**config.mk**
```make
export PLATFORM = ihp-sg13g2
export DESIGN_NAME = i2c_slave_controller
export DESIGN_NICKNAME = d
export VERILOG_FILES = /design/src/rtl/i2c_slave_controller.sv
export SDC_FILE = /design/constraint.sdc
export NUM_CORES = 1
export LEC_CHECK = 0
export ABC_CLOCK_PERIOD_IN_PS = 1700
export BUFFER_PORTS_ARGS = -buffer_cell sg13g2_buf_2
export CELL_PAD_IN_SITES_DETAIL_PLACEMENT = 1
export CELL_PAD_IN_SITES_GLOBAL_PLACEMENT = 1
export CORE_MARGIN = 25
export CORE_UTILIZATION = 40
export DETAILED_ROUTE_END_ITERATION = 10
export GPL_ROUTABILITY_DRIVEN = 0
export PLACE_DENSITY = 0.82
export SLEW_MARGIN = 5
export SYNTH_ARGS = -nofsm -noshare
export SYNTH_HDL_FRONTEND = slang
export SYNTH_SLANG_ARGS = --single-unit
```
**constraint.sdc**
```tcl
create_clock -name FPGA_clk -period 1.7 [get_ports FPGA_clk]
set_input_delay 0.425 -clock FPGA_clk [delete_from_list [all_inputs] [get_ports FPGA_clk]]
set_output_delay 0.425 -clock FPGA_clk [all_outputs]
set_load 0.02 [all_outputs]
```
**src/rtl/i2c_slave_controller.sv**
```systemverilog
// I2C slave transaction sequencer: START/STOP detection, address phase handshake with the
// decoder, ACK generation, and byte transfer to/from the register side.
module i2c_slave_controller #(
   parameter int unsigned SYNC_STAGES = 2
) (
   input  logic       FPGA_clk,
   input  logic       rst,
   input  logic       SCL,
   input  logic       SDA,
   output logic       sda_pull_low,
   output logic       addr_enable,
   input  logic       addr_done,
   input  logic       addr_selected,
   output logic       busy,
   output logic       rw,
   output logic [7:0] rx_data,
   output logic       rx_valid,
   input  logic [7:0] tx_data,
   output logic       tx_req
);

   typedef enum logic [2:0] {
      StIdle,
      StAddr,
      StAddrAck,
      StWrData,
      StWrAck,
      StRdData,
      StRdAck,
      StWaitStop
   } state_e;

   logic [SYNC_STAGES-1:0] scl_sync;
   logic [SYNC_STAGES-1:0] sda_sync;
   logic                   scl_s, sda_s;
   logic                   scl_q, sda_q;

   // Synchronisers are left unreset so that reset never fabricates bus edges.
   always_ff @(posedge FPGA_clk) begin
      scl_sync <= {scl_sync[SYNC_STAGES-2:0], SCL};
      sda_sync <= {sda_sync[SYNC_STAGES-2:0], SDA};
      scl_q    <= scl_s;
      sda_q    <= sda_s;
   end

   assign scl_s = scl_sync[SYNC_STAGES-1];
   assign sda_s = sda_sync[SYNC_STAGES-1];

   logic scl_rise, scl_fall, start_det, stop_det;

   assign scl_rise  = scl_s & ~scl_q;
   assign scl_fall  = ~scl_s & scl_q;
   assign start_det = scl_s & sda_q & ~sda_s;
   assign stop_det  = scl_s & ~sda_q & sda_s;

   state_e     state_q, state_d;
   logic [3:0] cnt_q, cnt_d;
   logic [6:0] shift_q, shift_d;
   logic       rw_q, rw_d;
   logic [7:0] rx_data_q, rx_data_d;
   logic       rx_valid_q, rx_valid_d;
   logic       pull_q, pull_d;
   logic       addr_en_q, addr_en_d;
   logic       busy_q, busy_d;
   logic       sel_q, sel_d;
   logic       load_tx;

   always_ff @(posedge FPGA_clk) begin
      if (rst) begin
         state_q    <= StIdle;
         cnt_q      <= 4'd0;
         shift_q    <= 7'd0;
         rw_q       <= 1'b0;
         rx_data_q  <= 8'h00;
         rx_valid_q <= 1'b0;
         pull_q     <= 1'b0;
         addr_en_q  <= 1'b0;
         busy_q     <= 1'b0;
         sel_q      <= 1'b0;
      end else begin
         state_q    <= state_d;
         cnt_q      <= cnt_d;
         shift_q    <= shift_d;
         rw_q       <= rw_d;
         rx_data_q  <= rx_data_d;
         rx_valid_q <= rx_valid_d;
         pull_q     <= pull_d;
         addr_en_q  <= addr_en_d;
         busy_q     <= busy_d;
         sel_q      <= sel_d;
      end
   end

   always_comb begin
      state_d    = state_q;
      cnt_d      = cnt_q;
      shift_d    = shift_q;
      rw_d       = rw_q;
      rx_data_d  = rx_data_q;
      rx_valid_d = 1'b0;
      pull_d     = pull_q;
      addr_en_d  = addr_en_q;
      busy_d     = busy_q;
      sel_d      = sel_q;
      load_tx    = 1'b0;

      if (scl_rise && state_q != StIdle && state_q != StWaitStop) begin
         cnt_d = cnt_q + 4'd1;
      end

      case (state_q)
         StIdle: begin
         end
         StAddr: begin
            if (addr_done && addr_selected) begin
               sel_d = 1'b1;
            end
            if (scl_rise) begin
               shift_d = {shift_q[5:0], sda_s};
               if (cnt_q == 4'd7) begin
                  rw_d = sda_s;
               end
            end
            if (scl_fall && cnt_q == 4'd8) begin
               addr_en_d = 1'b0;
               if (sel_d) begin
                  state_d = StAddrAck;
                  pull_d  = 1'b1;
               end else begin
                  state_d = StWaitStop;
               end
            end
         end
         StAddrAck: begin
            if (scl_fall && cnt_q == 4'd9) begin
               cnt_d = 4'd0;
               if (rw_q) begin
                  load_tx = 1'b1;
               end else begin
                  state_d = StWrData;
                  pull_d  = 1'b0;
               end
            end
         end
         StWrData: begin
            if (scl_rise) begin
               shift_d = {shift_q[5:0], sda_s};
               if (cnt_q == 4'd7) begin
                  rx_data_d  = {shift_q, sda_s};
                  rx_valid_d = 1'b1;
               end
            end
            if (scl_fall && cnt_q == 4'd8) begin
               state_d = StWrAck;
               pull_d  = 1'b1;
            end
         end
         StWrAck: begin
            if (scl_fall && cnt_q == 4'd9) begin
               cnt_d   = 4'd0;
               pull_d  = 1'b0;
               state_d = StWrData;
            end
         end
         StRdData: begin
            // The fall at count 0 is the one that loaded the byte; bit 7 is already driven.
            if (scl_fall && cnt_q == 4'd8) begin
               pull_d  = 1'b0;
               state_d = StRdAck;
            end else if (scl_fall && cnt_q != 4'd0) begin
               pull_d  = ~shift_q[6];
               shift_d = {shift_q[5:0], 1'b0};
            end
         end
         StRdAck: begin
            if (scl_rise && cnt_q == 4'd8 && sda_s) begin
               state_d = StWaitStop;
            end
            if (scl_fall && cnt_q == 4'd9) begin
               cnt_d   = 4'd0;
               load_tx = 1'b1;
            end
         end
         StWaitStop: begin
         end
         default: state_d = StIdle;
      endcase

      if (load_tx) begin
         state_d = StRdData;
         shift_d = tx_data[6:0];
         pull_d  = ~tx_data[7];
      end

      // STOP wins over START if a malformed bus ever produces both at once.
      if (stop_det) begin
         state_d    = StIdle;
         cnt_d      = 4'd0;
         rx_data_d  = rx_data_q;
         rx_valid_d = 1'b0;
         pull_d     = 1'b0;
         addr_en_d  = 1'b0;
         busy_d     = 1'b0;
         load_tx    = 1'b0;
      end else if (start_det) begin
         state_d    = StAddr;
         cnt_d      = 4'd0;
         rx_data_d  = rx_data_q;
         rx_valid_d = 1'b0;
         pull_d     = 1'b0;
         addr_en_d  = 1'b1;
         busy_d     = 1'b1;
         sel_d      = 1'b0;
         load_tx    = 1'b0;
      end
   end

   assign sda_pull_low = pull_q;
   assign addr_enable  = addr_en_q;
   assign busy         = busy_q;
   assign rw           = rw_q;
   assign rx_data      = rx_data_q;
   assign rx_valid     = rx_valid_q;
   // tx_data is captured on the same edge that ends this strobe.
   assign tx_req       = load_tx & ~rst;

endmodule

```
**ihp-sg13g2_excerpts/config.mk**
```make
# From ihp-sg13g2/config.mk (excerpt)
# The design's config.mk overrides what is set with ?=.
export DONT_USE_CELLS += \
sg13g2_lgcp_1 \
sg13g2_sighold \
sg13g2_slgcp_1 \
sg13g2_dfrbp_2
export MIN_ROUTING_LAYER    ?= Metal2
export MAX_ROUTING_LAYER    ?= Metal5
```
**ihp-sg13g2_excerpts/tech.lef**
```lef
# From ihp-sg13g2/lef/sg13g2_tech.lef (excerpt)
LAYER Metal1
  TYPE ROUTING ;
  DIRECTION HORIZONTAL ;
  PITCH 0.42 ;
  WIDTH 0.16 ;
END Metal1
LAYER Metal2
  TYPE ROUTING ;
  DIRECTION VERTICAL ;
  PITCH 0.48 ;
  WIDTH 0.20 ;
END Metal2
LAYER Metal3
  TYPE ROUTING ;
  DIRECTION HORIZONTAL ;
  PITCH 0.42 ;
  WIDTH 0.20 ;
END Metal3
LAYER Metal4
  TYPE ROUTING ;
  DIRECTION VERTICAL ;
  PITCH 0.48 ;
  WIDTH 0.20 ;
END Metal4
LAYER Metal5
  TYPE ROUTING ;
  DIRECTION HORIZONTAL ;
  PITCH 0.42 ;
  WIDTH 0.20 ;
END Metal5
# From ihp-sg13g2/lef/sg13g2_stdcell.lef (excerpt)
SITE CoreSite
  CLASS CORE ;
  SIZE 0.48 BY 3.78 ;
END CoreSite
```
**ihp-sg13g2_excerpts/setRC.tcl**
```tcl
# From ihp-sg13g2/setRC.tcl (excerpt)
# kohm/um and pF/um, for estimates until the routed wires are extracted.
set_layer_rc -layer Metal2 -resistance 2.53519E-03 -capacitance 1.69121E-04
set_layer_rc -layer Metal3 -resistance 1.54329E-03 -capacitance 1.82832E-04
set_layer_rc -layer Metal4 -resistance 6.31424E-04 -capacitance 1.66454E-04
set_layer_rc -layer Metal5 -resistance 6.84051E-04 -capacitance 8.57431E-05
set_wire_rc -signal -resistance 2.07259E-03 -capacitance 1.73072E-04
set_wire_rc -clock -resistance 2.48603E-03 -capacitance 1.44812E-04
```
**ihp-sg13g2_excerpts/cells.lib**
```liberty
/* Excerpt of the cell library that the flow read, with its values unchanged. Cells: for some kinds
   of gate, the type with the most instances after synthesis of the first run. Some cells of the
   worst setup path after synthesis of the first run are included. Delay tables are given for some
   arcs of that path, cut to the rows and columns near its slews and loads. Of an arc's conditions,
   only those that set its delay on the path are kept. Everything else is left out. */
/* ihp-sg13g2/lib/sg13g2_stdcell_typ_1p20V_25C.lib */
library (sg13g2_stdcell_typ_1p20V_25C) {
  delay_model : table_lookup;
  capacitive_load_unit (1,pf);
  leakage_power_unit : "1pW";
  time_unit : "1ns";
  voltage_unit : "1V";
  nom_temperature : 25;
  nom_voltage : 1.2;
  operating_conditions (sg13g2_stdcell_typ_1p20V_25C) {
    process : 1;
    temperature : 25;
    voltage : 1.2;
  }
  lu_table_template (TIMING_DELAY_7x7ds1) {
    variable_1 : input_net_transition;
    variable_2 : total_output_net_capacitance;
  }
  cell (sg13g2_buf_2) {
    area : 9.072;
    pin (X) {
      direction : "output";
      function : "A";
      timing () {
        related_pin : "A";
        timing_sense : positive_unate;
        timing_type : combinational;
        cell_rise (TIMING_DELAY_7x7ds1) {
          index_1 ("0.174, 0.3294");
          index_2 ("0.001, 0.0468");
          values ( \
            "0.117733, 0.190429", \
            "0.152792, 0.229717" \
          );
        }
      }
    }
    pin (A) {
      direction : "input";
      capacitance : 0.00261926;
    }
  }
  cell (sg13g2_dfrbpq_1) {
    area : 48.9888;
    cell_leakage_power : 510.516;
    pin (Q) {
      direction : "output";
      function : "IQ";
      timing () {
        related_pin : "CLK";
        timing_sense : non_unate;
        timing_type : rising_edge;
        cell_rise (TIMING_DELAY_7x7ds1) {
          index_1 ("0.0186, 0.0966");
          index_2 ("0.001, 0.0234");
          values ( \
            "0.156312, 0.221556", \
            "0.193883, 0.259702" \
          );
        }
      }
    }
    pin (CLK) {
      direction : "input";
      capacitance : 0.00276968;
    }
    pin (D) {
      direction : "input";
      capacitance : 0.00141962;
    }
    pin (RESET_B) {
      direction : "input";
      capacitance : 0.00508666;
    }
    ff (IQ,IQN) {
      clear : "RESET_B'";
      clocked_on : "CLK";
      next_state : "D";
    }
  }
  cell (sg13g2_nand2_1) {
    area : 7.2576;
    cell_leakage_power : 81.2456;
    pin (Y) {
      direction : "output";
      function : "!(A*B)";
    }
    pin (A) {
      direction : "input";
      capacitance : 0.00288593;
    }
    pin (B) {
      direction : "input";
      capacitance : 0.00297812;
    }
  }
  cell (sg13g2_nor2_1) {
    area : 7.2576;
    cell_leakage_power : 82.9235;
    pin (Y) {
      direction : "output";
      function : "!(A+B)";
    }
    pin (A) {
      direction : "input";
      capacitance : 0.00304068;
    }
    pin (B) {
      direction : "input";
      capacitance : 0.00291906;
    }
  }
  cell (sg13g2_nor2b_1) {
    area : 9.072;
    pin (Y) {
      direction : "output";
      function : "!(A+!B_N)";
      timing () {
        related_pin : "B_N";
        timing_sense : positive_unate;
        timing_type : combinational;
        cell_rise (TIMING_DELAY_7x7ds1) {
          index_1 ("0.0186, 0.0966");
          index_2 ("0.001, 0.0234");
          values ( \
            "0.0718906, 0.203199", \
            "0.105429, 0.236985" \
          );
        }
      }
    }
    pin (A) {
      direction : "input";
      capacitance : 0.00292348;
    }
    pin (B_N) {
      direction : "input";
      capacitance : 0.00226593;
    }
  }
  cell (sg13g2_nor2b_2) {
    area : 12.7008;
    pin (Y) {
      direction : "output";
      function : "!(A+!B_N)";
      timing () {
        related_pin : "B_N";
        timing_sense : positive_unate;
        timing_type : combinational;
        cell_rise (TIMING_DELAY_7x7ds1) {
          index_1 ("0.0186, 0.0966");
          index_2 ("0.001, 0.0468, 0.078");
          values ( \
            "0.0785573, 0.213982, 0.30378", \
            "0.116584, 0.252127, 0.34221" \
          );
        }
      }
    }
    pin (A) {
      direction : "input";
      capacitance : 0.00567165;
    }
    pin (B_N) {
      direction : "input";
      capacitance : 0.00268047;
    }
  }
  cell (sg13g2_nor4_2) {
    area : 21.7728;
    pin (Y) {
      direction : "output";
      function : "!(A+B+C+D)";
      timing () {
        related_pin : "D";
        timing_sense : negative_unate;
        timing_type : combinational;
        cell_rise (TIMING_DELAY_7x7ds1) {
          index_1 ("0.0186, 0.0966, 0.174");
          index_2 ("0.001, 0.0468");
          values ( \
            "0.0622659, 0.339914", \
            "0.0865372, 0.365531", \
            "0.10441, 0.392836" \
          );
        }
      }
    }
    pin (A) {
      direction : "input";
      capacitance : 0.00575888;
    }
    pin (B) {
      direction : "input";
      capacitance : 0.00571716;
    }
    pin (C) {
      direction : "input";
      capacitance : 0.00567206;
    }
    pin (D) {
      direction : "input";
      capacitance : 0.00553397;
    }
  }
  cell (sg13g2_o21ai_1) {
    area : 9.072;
    pin (Y) {
      direction : "output";
      function : "!((A1+A2)*B1)";
      timing () {
        related_pin : "B1";
        timing_sense : negative_unate;
        timing_type : combinational;
        when : "(!A1 * A2)";
        cell_fall (TIMING_DELAY_7x7ds1) {
          index_1 ("0.0186, 0.0966");
          index_2 ("0.001, 0.0234, 0.039");
          values ( \
            "0.0305325, 0.125421, 0.189685", \
            "0.0513187, 0.164905, 0.230136" \
          );
        }
      }
    }
    pin (A1) {
      direction : "input";
      capacitance : 0.00337155;
    }
    pin (A2) {
      direction : "input";
      capacitance : 0.0033406;
    }
    pin (B1) {
      direction : "input";
      capacitance : 0.00320963;
    }
  }
}
```
-- After elaboration in Yosys (flattened, before gate mapping)
Cells that the tools add are included.
- add/subtract/negate cells: 1
- equality and inequality tests: 36
- muxes and demuxes: 44
- bitwise logic cells: 18
- reduce and logical (&&, ||, !) cells: 31
- operators by type and width (cell ; number):
    $ne A3 B3 Y1 const B ; 11
    $ne A4 B4 Y1 const B ; 8
    $reduce_and A8 Y1 ; 4
    $mux W7 ; 4
    $mux W3 ; 9
    $mux W1 ; 24
    $pmux W3 S6 ; 1
    $ne A2 B2 Y1 const B ; 7
    $pmux W7 S2 ; 1
    $mux W4 ; 3
    $reduce_bool A6 Y1 ; 2
    $not A1 Y1 ; 11
    $eq A3 B3 Y1 const B ; 3
    $eq A4 B4 Y1 const B ; 2
    $logic_and A1 B1 Y1 ; 8
    $reduce_bool A8 Y1 ; 1
    $and A1 B1 Y1 ; 7
    $reduce_bool A7 Y1 ; 1
    $eq A3 B2 Y1 const B ; 2
    $reduce_bool A3 Y1 ; 2
    $reduce_or A3 Y1 ; 2
    $pmux W1 S5 ; 1
    $reduce_and A5 Y1 ; 1
    $reduce_or A5 Y1 ; 1
    12 further kinds ; 14
- register bits after elaboration: 34
- output and inout bits: 14
- word-level logic and storage cells: 146

-- Depth between registers and ports, before layout
Gate-level depths: netlist of the first run.
- depth in word-level cells: 8
- mapped depth: 8
- mapped depth without buffers: 6

-- Least setup slack after synthesis of the first run
OpenSTA, ideal clock, no wires.
- path type: flip-flop to output port
- start: register state_q[1]
- end: output tx_req
- arrival: 1024 ps
- data required time: 1275 ps
- setup slack: 251 ps
- cell stages (with the launch flop): 6
- buffers on the path: 1
- path through: dfrbpq_1 -> nor2b_2 -> o21ai_1 -> nor4_2 -> buf_2 -> nor2b_1
- word-level cells in the longest chain between the ends: 5
- RTL lines (what ; line ; RTL):
    start: declaration ; 56 ; state_e state_q, state_d;
    start signal: assignment ; 70 ; state_q <= StIdle;
    start signal: assignment ; 81 ; state_q <= state_d;
    $eq A3 B3 Y1 / $eq A3 B2 Y1 (equally long branches) ; 111 ; case (state_q)
    $pmux W1 S2 (*) ; 111 ;
    $mux W1 (*) ; 205 ; end else if (start_det) begin
    $mux W1 (*) ; 196 ; if (stop_det) begin
    $and A1 B1 Y1 (*) ; 225 ; assign tx_req = load_tx & ~rst;
    end: declaration ; 19 ; output logic tx_req
Every way passes the cells marked *; elsewhere a longest branch is shown, timed or not.

-- Final worst setup path of the first run
- start: register cnt_q[0]
- end: output tx_req
- word-level cells in the longest chain between the ends: 7
- RTL lines (what ; line ; RTL):
    start: declaration ; 57 ; logic [3:0] cnt_q, cnt_d;
    start signal: assignment ; 82 ; cnt_q <= cnt_d;
    $eq A4 B4 Y1 (*) ; 135, 179 ;
    $logic_and A1 B1 Y1 (*) ; 135, 179 ;
    $mux W1 (on tied branches) ; 179, 135 ;
    $pmux W1 S2 (*) ; 111 ;
    $mux W1 (*) ; 205 ;
    $mux W1 (*) ; 196 ;
    $and A1 B1 Y1 (*) ; 225 ;
Marks and branches as above.

-- Cells and area after synthesis of the first run, for the excerpt's cell types
- cells by type (library cell ; number ; total area (um2)):
    dfrbpq_1 ; 34 ; 1665.6
    nand2_1 ; 29 ; 210.5
    nor2_1 ; 22 ; 159.7
    o21ai_1 ; 17 ; 154.2
    nor2b_1 ; 9 ; 81.6
    buf_2 ; 4 ; 36.3
    nor4_2 ; 2 ; 43.5
    nor2b_2 ; 2 ; 25.4
    other types (22) ; 120 ; 1184.5
    total ; 239 ; 3561.3

-- Worst setup path after synthesis of the first run, arc by arc
OpenSTA, ideal clock, no wires.
- path type: flip-flop to output port
- clock arrival at the launching flip-flop: 0.0000 ns
- arc by arc (library cell ; pins ; edge in and out ; input slew (ns) ; fanout ; output load (pF) ; arc delay (ns) ; output arrival (ns)):
    dfrbpq_1 ; CLK to Q ; rise to rise ; 0.0000 ; 7 ; 0.0216 ; 0.2071 ; 0.2071
    nor2b_2 ; B_N to Y ; rise to rise ; 0.0961 ; 4 ; 0.0119 ; 0.1486 ; 0.3558
    o21ai_1 ; B1 to Y ; rise to fall ; 0.0720 ; 1 ; 0.0054 ; 0.0657 ; 0.4215
    nor4_2 ; D to Y ; fall to rise ; 0.0622 ; 8 ; 0.0232 ; 0.2106 ; 0.6320
    buf_2 ; A to X ; rise to rise ; 0.2574 ; 10 ; 0.0296 ; 0.1833 ; 0.8153
    nor2b_1 ; B_N to Y ; rise to rise ; 0.0766 ; 1 ; 0.0200 ; 0.2084 ; 1.0237
- arrival: 1.0237 ns
- data required time: 1.2750 ns
- setup slack: 0.2513 ns

==> results of run 1 <==
## sequential cells by signal (all words and copies together) (netlist names)
| signal | cells |
|---|---|
| addr_enable | 1 |
| busy | 1 |
| cnt_q | 4 |
| rw | 1 |
| rx_data | 8 |
| rx_valid | 1 |
| scl_q | 1 |
| scl_sync | 2 |
| sda_pull_low | 1 |
| sda_q | 1 |
| sda_sync | 2 |
| sel_q | 1 |
| shift_q | 7 |
| state_q | 3 |
## through the flow
step	worst slack (ns)	hold WS [ns]	cells
2_1_floorplan	0.251	0.184	272
6_report	0.167	0.197	322
3_5_place_dp	0.228	0.188	307
3_3_place_gp	0.320	0.185	307
5_1_grt	0.0292	0.200	322
4_1_cts	0.157	0.199	322
## final timing paths
path	from	to	cells after the start
max	cnt_q[0]	tx_req	4
min	sda_sync[0]	sda_sync[1]	0
min reg2reg	sda_sync[0]	sda_sync[1]	0
max reg2reg	cnt_q[0]	rx_data[7]	7
## routing by layer
metal	up-vias	GRT usage
Metal5	-	0
Metal2	842	0.131
Metal3	33	0.0805
Metal1	983	-
Metal4	0	0.00322
## final cells by class
class	count	area, um^2	area share
flip-flops and latches	34	1670	0.393
repair buffers	47	390	0.0921
inverters	14	76.2	0.0180
multi-input cells	178	1690	0.400
clock buffers	9	131	0.0308
tie cells	34	247	0.0582
clock inverters	6	32.7	0.00771
## worst register-to-register path: stages, from the launching register on
cell and delay, ns:
sg13g2_dfrbpq_1 0.27, sg13g2_buf_1 0.20, sg13g2_nand2_1 0.09, sg13g2_nor4_1 0.33
sg13g2_nand4_1 0.18, sg13g2_buf_1 0.16, sg13g2_nand2_1 0.07, sg13g2_a21oi_1 0.07
## report_power, final
group | internal [mW] | switching [mW] | total [mW]
Clock | 0.205 | 0.212 | 0.416
Combinational | 0.0222 | 0.0393 | 0.0615
Sequential | 1.09 | 0.00686 | 1.09
## cell usage after synthesis
master / count
sg13g2_nand2_1: 29
sg13g2_buf_8: 1
sg13g2_xnor2_1: 4
sg13g2_nor3_2: 1
sg13g2_nor4_2: 2
sg13g2_buf_2: 4
sg13g2_nor2_1: 22
sg13g2_xor2_1: 2
sg13g2_nand4_1: 2
sg13g2_nand3b_1: 5
sg13g2_a21oi_1: 20
sg13g2_o21ai_1: 17
sg13g2_dfrbpq_1: 34
sg13g2_nor2_2: 1
sg13g2_a21o_1: 1
sg13g2_nor2b_2: 2
sg13g2_nand2_2: 1
sg13g2_nor4_1: 3
sg13g2_nor2b_1: 9
sg13g2_a22oi_1: 9
sg13g2_a221oi_1: 9
sg13g2_nand3_1: 20
sg13g2_nor3_1: 5
sg13g2_inv_1: 14
sg13g2_buf_1: 6
sg13g2_buf_4: 1
sg13g2_nand2b_1: 8
sg13g2_tiehi: 1
sg13g2_or2_1: 1
sg13g2_and2_1: 5
## cells by family (layout without fill, tap and decap cells)
kind of cell	count (synthesis)	after routing	share of synthesized area
AO/OA/AOI/OAI	56	56	0.162
XOR/XNOR	6	6	0.0245
buffers and inverters	26	76	0.0545
flip-flops	34	34	0.468
other	1	34	0.00204
AND/OR/NAND/NOR	116	116	0.289
==> results.txt, run 1 <==
----------------------------------------------------
[Outcome]
  Run status ... completed

[Pwr]
  Pleak ... 245 nW
  Total power divided by cell area ... 371 nW/um^2
  Peak VDD IR ... 3.91 mV
  Final Total Pwr ... 1.57 mW

[STA]
  Tightest Pin Transition ... 0.397 ns
  Worst Clk Skew ... 0.00687 ns
  Final setup violating endpoints ... 0
  Max-fanout violation count ... 0
  Final period demand of the worst path ... 1.53 ns
  Unrepaired setup endpoints after global routing ... false
  Slew HR ... 0.842
  Number of max-slew violations in the final report ... 0
  Number of hold violations in the final report ... 0
  Maximum clock rate ... 652 MHz
  Final worst path period share ... 0.902
  Accumulated negative setup slack ... 0 ns

[Setup path]
  Req. time, crit path ... 1.27 ns
  Top delay family on crit path ... simple AND/OR/NAND/NOR gates
  Endpoint kind of the worst setup timing path ... output pin
  Data arrival time of the worst path ... 1.11 ns
  Cell Chain, Critical Path ... nand3b_1, nor4_2, nor2b_1, buf_2
  FF-to-FF setup slack ... 0.21 ns
  Slowest cell delay on critical path ... 0.27 ns
  Cell type of the slowest stage on the worst timing path ... sg13g2_dfrbpq_1
  CP bufs+invs ... 1
  Largest driver fanout on the critical path ... 7
  Kind of start point of the critical path ... flop
  Setup CP Type ... reg -> out

[CTS]
  H-Tree Level Count ... 3
  Post_cts resized ... 0
  TritonCTS buffer count ... 9
  Clock tree from TritonCTS ... built
  CTS clk-pin slew, worst paths ... 0.04 ns
  Post CTS Setup Buffer Count ... 0
  CTS Root Cell ... sg13g2_buf_4
  Clock sinks ... 34
  Max Buffers Root-to-Sink ... 2
  Count of hold buffers inserted by post-cts repair ... 0
  Worst-skew pair later-pin latency ... 0.23 ns

[Drt]
  Drt total wl ... 7.87 mm
  Via Count ... 1,858
  Max layer used ... Metal4
  DRT Metal2 WL ... 4.19 mm
  Total Metal4 wirelength after detailed routing ... 266 um
  Metal3 routed wirelength ... 3.41 mm
  DRC violations left ... 0
  Via/cell ratio ... 5.77
  Wire length per cell ... 24.4 um
  1st-pass router iterations ... 4
  Antenna Nets Post-Route ... 0
  DRC marker count from the first detailed-route iteration ... 114

[Finish]
  Final #Nets ... 332
  Layout area overhead ... 19.0%
  Fraction of layout instances using a drive strength above 1 ... 0.134
  Utilization of the core after routing ... 0.499
  Count of fill cells added during filler insertion ... 628
  Count of antenna diodes in the layout ... 0
  Leading cell types in the layout, fill and taps excluded ... sg13g2_dfrbpq_1 (34), sg13g2_tiehi (34), sg13g2_nand2_1 (29)
  Final instance area ... 4240 um^2

[Yosys]
  Synth unique cells ... 30
  FF+latch count, synth ... 34
  Post-synth top area share ... 0.468
  Area of the mapped netlist ... 3560 um^2
  Average cell area after synthesis ... 14.9 um^2
  Leading area contributor after synthesis ... sg13g2_dfrbpq_1
  Sequential cell area fraction in the yosys report ... 0.468
  Cell count after synthesis ... 239
  Synth warn ... 1
  Ranking of synthesized cells by area ... sg13g2_dfrbpq_1 (47%), sg13g2_nand2_1 (5.9%), sg13g2_a21oi_1 (5.1%)

[Global routing]
  Total routing resource utilization after global routing ... 0.0521
  Antenna violations before repair ... 0
  Pin count of the biggest net entering global routing ... 9
  Vias in the first global route ... 1,978
  Global-route wire length before repair ... 12.5 mm
  GRT overflow ... 0

[Floorplanning]
  Number of tap instances ... 0
  I/O pin total ... 28
  Die Wd ... 144 um
  Die height ... 144 um
  Starting density of the core ... 0.419
  Die area ... 20,800 um^2
  Number of cell rows ... 24
  Standard cell core area ... 8490 um^2

[Place]
  Number of buffer cells added on primary ports ... 27
  Cell area after placement ... 4070 um^2
  DP HPWL ... 6.24 mm

[Min path]
  Hold crit path type ... reg -> reg

[Job]
  Max_cap viols ... 0

----------------------------------------------------
Note: power is estimated with default switching activity, not from simulation.
==> run 2, diff against run 1 <==
- PLACE_DENSITY: 0.82 -> not set
- PLACE_DENSITY_LB_ADDON: not set -> 0.05
==> run 2 against run 1 <==
Effect of this change: sequential share of layout area is essentially flat; total power decreased by 0.66%; largest power group unchanged; critical endpoint unchanged; global-route usage about the same; die area unchanged; count of clock-buffer cells in the layout stayed put.
==> results.txt, run 2 (synthesis results as in run 1) <==
----------------------------------------------------
[Outcome]
  Run status ... completed

[Floorplanning]
  Die height ... 144 um
  Standard cell core area ... 8490 um^2
  Number of cell rows ... 24
  Number of tap instances ... 0
  Die Wd ... 144 um
  I/O pin total ... 28
  Starting density of the core ... 0.419
  Die area ... 20,800 um^2

[STA]
  Tightest Pin Transition ... 0.367 ns
  Final setup violating endpoints ... 0
  Worst Clk Skew ... 0.00777 ns
  Number of hold violations in the final report ... 0
  Number of max-slew violations in the final report ... 0
  Max-fanout violation count ... 0
  Maximum clock rate ... 627 MHz
  Accumulated negative setup slack ... 0 ns
  Final worst path period share ... 0.939
  Final period demand of the worst path ... 1.60 ns
  Hold Slack ... 0.191 ns
  Slew HR ... 0.854

[CTS]
  Clock sinks ... 34
  Max Buffers Root-to-Sink ... 2
  CTS Root Cell ... sg13g2_buf_4
  Post_cts resized ... 0
  H-Tree Level Count ... 3
  Worst-skew pair later-pin latency ... 0.23 ns
  CTS clk-pin slew, worst paths ... 0.05 ns
  Clock tree from TritonCTS ... built
  TritonCTS buffer count ... 9

[Min path]
  Hold path startpoint ... scl_sync[0]
  Min-Delay Path Depth ... 0
  Hold crit path type ... reg -> reg
  Worst hold endpoint ... scl_sync[1]

[Finish]
  Fraction of layout instances using a drive strength above 1 ... 0.140
  Combined area of the multi-input logic cells ... 1690 um^2
  Count of fill cells added during filler insertion ... 616
  Layout area overhead ... 19.0%
  Leading cell types in the layout, fill and taps excluded ... sg13g2_dfrbpq_1 (34), sg13g2_tiehi (34), sg13g2_nand2_1 (29)
  Number of flip-flops under the largest register name ... 8
  Sequential cell area ... 1670 um^2
  Non-filler cells, final ... 321
  Count of antenna diodes in the layout ... 0
  Final #Nets ... 331
  Final instance area ... 4240 um^2

[Drt]
  Wire length per cell ... 23.9 um
  Via Count ... 1,816
  DRC violations left ... 0
  DRT Metal2 WL ... 4.05 mm
  DRC marker count from the first detailed-route iteration ... 113
  Drt total wl ... 7.67 mm
  Via/cell ratio ... 5.66
  Antenna Nets Post-Route ... 0
  Metal3 routed wirelength ... 3.46 mm
  1st-pass router iterations ... 4
  Total Metal4 wirelength after detailed routing ... 156 um

[Setup path]
  Req. time, crit path ... 1.27 ns
  FF-to-FF setup slack ... 0.29 ns
  Crit Reg-Reg Startpoint ... scl_sync[1]
  Setup CP Type ... reg -> out
  Endpoint kind of the worst setup timing path ... output pin
  Kind of start point of the critical path ... flop
  Endpoint of the lowest-slack register-to-register path ... rx_data[6]
  Worst r2r path cells ... 6
  Data arrival time of the worst path ... 1.17 ns
  Largest driver fanout on the critical path ... 8

[Pwr]
  Peak VDD IR ... 2.26 mV
  Total power divided by cell area ... 368 nW/um^2
  Final Total Pwr ... 1.56 mW
  Pleak ... 248 nW

[Global routing]
  Pin count of the biggest net entering global routing ... 9
  Global-route wire length before repair ... 12.3 mm
  Global routing usage on Metal3 ... 0.0835
  Busiest grt layer ... Metal2
  Antenna violations before repair ... 0
  Vias in the first global route ... 1,989
  GRT overflow ... 0
  Metal2 track demand over resource ... 0.131
  Routing usage on Metal4 ... 0
  Total routing resource utilization after global routing ... 0.0523

[Place]
  Cell area after placement ... 4050 um^2
  Cell Count Post-Placement ... 303
  Number of buffer cells added on primary ports ... 27
  DP HPWL ... 5.98 mm

[Job]
  Max_cap viols ... 0

----------------------------------------------------
==> run 2: changes by cell type in the layout (fill, tap and decap cells not counted) <==
cell	change
sg13g2_buf_1	-3
sg13g2_buf_4	+1
sg13g2_buf_2	+1
==> run 2: how the worst max path moves through the flow <==
| stage | slack [ns] | from | depth (start not counted) | end |
|---|---|---|---|---|
| after floorplan | 0.25 | state_q[1] | 5 | tx_req |
| after global placement | 0.04 | scl_sync[1] | 5 | rx_data[2] |
| after detailed placement | 0.02 | scl_sync[1] | 5 | rx_data[6] |
| after CTS | 0.08 | scl_sync[1] | 4 | tx_req |
| after global routing | -0.02 | scl_sync[1] | 4 | tx_req |
| final | 0.10 | scl_sync[1] | 4 | tx_req |
==> run 2: layer usage <==
layer   share of wire  up-vias
Metal3           0.45       25
Metal5              0        -
Metal2           0.53      809
Metal1              -      982
Metal4          0.020        0
==> run 2: worst max-delay path, stage by stage (launching register included) <==
cell,delay (ns)
sg13g2_dfrbpq_1,0.25
sg13g2_nand3b_1,0.22
sg13g2_nor4_2,0.18
sg13g2_nor2b_1,0.17
sg13g2_buf_2,0.13
==> run 2: cell type report <==
class | instances | share of cell area
Sequential cell | 34 | 0.393
Tie cell | 34 | 0.0582
Clock inverter | 6 | 0.00771
Inverter | 14 | 0.0180
Timing Repair Buffer | 46 | 0.0925
Multi-Input combinational cell | 178 | 0.400
Clock buffer | 9 | 0.0308
==> run 2: metrics by stage <==
stage | utilization | setup slack (ns)
CTS | 0.497 | 0.0780
global placement | 0.476 | 0.0428
finish | 0.499 | 0.104
detailed placement | 0.476 | 0.0205
floorplan | - | 0.251
global route | 0.499 | -0.0188
==> run 2: timing repair <==
item                                   CTS  global route
setup buffers                            1             2
endpoints found under the hold margin    0             0
pin swaps                                1             0
setup endpoints to repair                1             1
hold buffers                             0             0
==> run 2: power by group <==
group          internal, mW  switching, mW  total, mW
clock network         0.204          0.203      0.407
registers              1.09        0.00698       1.09
logic                0.0213         0.0383     0.0596
total                  1.31          0.248       1.56
==> run 3, diff against run 2 <==
- ABC_AREA: not set -> 1
==> run 3 against run 2 <==
Effect of this change: final cell count down 1.2%; non-clock buffer count down 7; die area decreased by 5.2%; largest power group unchanged.
==> results.txt, run 3 <==
----------------------------------------------------
[Pwr]
  Peak VDD IR ... 5.02 mV
  Clock network fraction of design power ... 0.203
  Switching Share ... 0.231
  Portion of total power attributed to sequential cells ... 0.619
  Total power divided by cell area ... 506 nW/um^2
  Pleak ... 216 nW
  Combinational group share of total power ... 0.177
  Cell Int Power ... 1.55 mW
  Power dissipated by switching net loads ... 0.467 mW

[Yosys]
  Cell count after synthesis ... 234
  Synth warn ... 1
  Post-synth top area share ... 0.507
  Leading area contributor after synthesis ... sg13g2_dfrbpq_1
  Ranking of synthesized cells by area ... sg13g2_dfrbpq_1 (51%), sg13g2_a21oi_1 (8.0%), sg13g2_nor2_1 (6.6%)
  Commonest cells post-synth ... sg13g2_dfrbpq_1 (34), sg13g2_inv_1 (34), sg13g2_nor2_1 (30)
  Average cell area after synthesis ... 14.0 um^2
  Post-synth top flop ... sg13g2_dfrbpq_1
  Area of the mapped netlist ... 3280 um^2
  FF+latch count, synth ... 34
  Synth unique cells ... 23
  Sequential cell area fraction in the yosys report ... 0.507

[Floorplanning]
  Standard cell core area ... 7800 um^2
  Starting density of the core ... 0.421
  Die height ... 141 um
  I/O pin total ... 28
  Number of tap instances ... 0
  Number of cell rows ... 23
  Die area ... 19,800 um^2
  Die Wd ... 141 um

[STA]
  Final worst path period share ... 0.910
  Number of hold violations in the final report ... 0
  Worst Clk Skew ... 0.00482 ns
  Tightest Pin Transition ... 0.262 ns
  Unrepaired setup endpoints after global routing ... false
  Final WS setup ... 0.153 ns
  Slew HR ... 0.896
  Number of max-slew violations in the final report ... 0
  Final period demand of the worst path ... 1.55 ns
  Max-fanout violation count ... 0
  Maximum clock rate ... 646 MHz
  Final setup violating endpoints ... 0
  Accumulated negative setup slack ... 0 ns

[Setup path]
  Cell type of the slowest stage on the worst timing path ... sg13g2_dfrbpq_1
  Setup crit start ... cnt_q[0]
  Slowest cell delay on critical path ... 0.20 ns
  Cell Chain, Critical Path ... inv_1, nor2_1, nand3_1, nor2_2, inv_2, nor2_1, buf_2
  Kind of start point of the critical path ... flop
  Critical path's most frequent cell ... sg13g2_nor2_1
  Crit Reg-Reg Startpoint ... state_q[2]
  Req. time, crit path ... 1.27 ns
  Data arrival time of the worst path ... 1.12 ns
  Endpoint kind of the worst setup timing path ... output pin
  CP bufs+invs ... 3
  Top delay family on crit path ... simple AND/OR/NAND/NOR gates
  Setup CP Type ... reg -> out
  Largest driver fanout on the critical path ... 4

[CTS]
  Clock tree from TritonCTS ... built
  Max Buffers Root-to-Sink ... 2
  Worst-skew pair later-pin latency ... 0.22 ns
  Clock sinks ... 34
  CTS Root Cell ... sg13g2_buf_4
  Count of hold buffers inserted by post-cts repair ... 0
  TritonCTS buffer count ... 9
  H-Tree Level Count ... 3
  CTS clk-pin slew, worst paths ... 0.04 ns

[Drt]
  1st-pass router iterations ... 4
  Wire length per cell ... 21.5 um
  Antenna Nets Post-Route ... 0
  Via Count ... 1,647
  DRC marker count from the first detailed-route iteration ... 57
  DRC violations left ... 0
  Via/cell ratio ... 5.20
  Drt total wl ... 6.81 mm

[Place]
  Cell area after placement ... 3790 um^2
  DP HPWL ... 5.40 mm
  Number of buffer cells added on primary ports ... 27
  Worst Setup Slack post-DPL ... 0.250 ns

[Global routing]
  GRT overflow ... 0
  Total routing resource utilization after global routing ... 0.0503
  Global-route wire length before repair ... 10.7 mm
  Antenna violations before repair ... 0
  Pin count of the biggest net entering global routing ... 9
  Vias in the first global route ... 1,794

[Finish]
  Count of antenna diodes in the layout ... 0
  Final #Nets ... 327
  Utilization of the core after routing ... 0.511
  Final instance area ... 3990 um^2
  Leading cell types in the layout, fill and taps excluded ... sg13g2_inv_1 (39), sg13g2_dfrbpq_1 (34), sg13g2_tiehi (34)
  Count of fill cells added during filler insertion ... 597
  Most common cell after layout, fill and taps aside ... sg13g2_inv_1
  Number of flip-flops under the largest register name ... 8
  Fraction of layout instances using a drive strength above 1 ... 0.142
  Layout area overhead ... 21.5%

[Job]
  Max_cap viols ... 0

[Min path]
  Hold path startpoint ... scl_sync[0]
  Hold crit path type ... reg -> reg

[Outcome]
  Run status ... completed

----------------------------------------------------
[run 3: cell count changes in the layout (fill, tap and decap cells not counted), sizes merged, moves of 4 or more]
cell	delta
nor2	+11
nand3b	-5
a22oi	-8
nor3	+11
buf	-7
a21oi	+9
nand2b	-4
nand3	-9
inv	+22
nand2	-4
a221oi	-9
[run 3: final timing paths]
check	slack, ns	to	depth (start not counted)
max	0.15	tx_req	7
min	0.20	scl_sync[1]	0
max reg2reg	0.26	rx_data[4]	8
min reg2reg	0.20	scl_sync[1]	0
[run 3: layout make-up]
cell class / count / area [um^2] / area share
inverters: 36 / 201 / 0.0505
flip-flops and latches: 34 / 1670 / 0.418
tie cells: 34 / 247 / 0.0619
multi-input cells: 159 / 1380 / 0.345
clock inverters: 6 / 32.7 / 0.00819
repair buffers: 39 / 334 / 0.0837
clock buffers: 9 / 131 / 0.0328
[run 3: metrics by stage]
step,hold WS [ns],total power [mW],std cells
2_1_floorplan,0.184,1.52,267
3_3_place_gp,0.187,1.62,298
3_5_place_dp,0.189,1.62,298
4_1_cts,0.200,2.04,313
5_1_grt,0.203,2.14,317
6_report,0.198,2.02,317
[run 3: cell families (layout without fill, tap and decap cells)]
group                     after synthesis  count (layout)  synth area share
and+or+nand+nor                       113             113             0.289
AOI/OAI and AO/OA                      45              45             0.126
buffers and inverters                  40              90            0.0708
DFF                                    34              34             0.507
other                                   1              34           0.00221
xor gates and xnor gates                1               1           0.00442
[run 3: repair_timing]
| item | in CTS | in global routing |
|---|---|---|
| endpoints found under the hold margin | 0 | 0 |
| gates resized for setup | 0 | 1 |
| setup endpoints to repair | 0 | 1 |
| setup buffers | 0 | 4 |
[run 3: metal layers]
layer / track usage / up-vias / routed length, um
Metal1: - / 914 / -
Metal2: 0.112 / 717 / 3190
Metal3: 0.0914 / 16 / 3460
Metal4: 0 / 0 / 151
Metal5: 0 / - / 0
[run 3: power groups by stage]
stage	Clock (mW)	Combinational (mW)	Sequential (mW)
6_report	0.410	0.358	1.25
5_1_grt	0.471	0.406	1.26
4_1_cts	0.430	0.357	1.25
3_5_place_dp	0	0.354	1.26
3_3_place_gp	0	0.355	1.26
2_1_floorplan	0	0.272	1.24
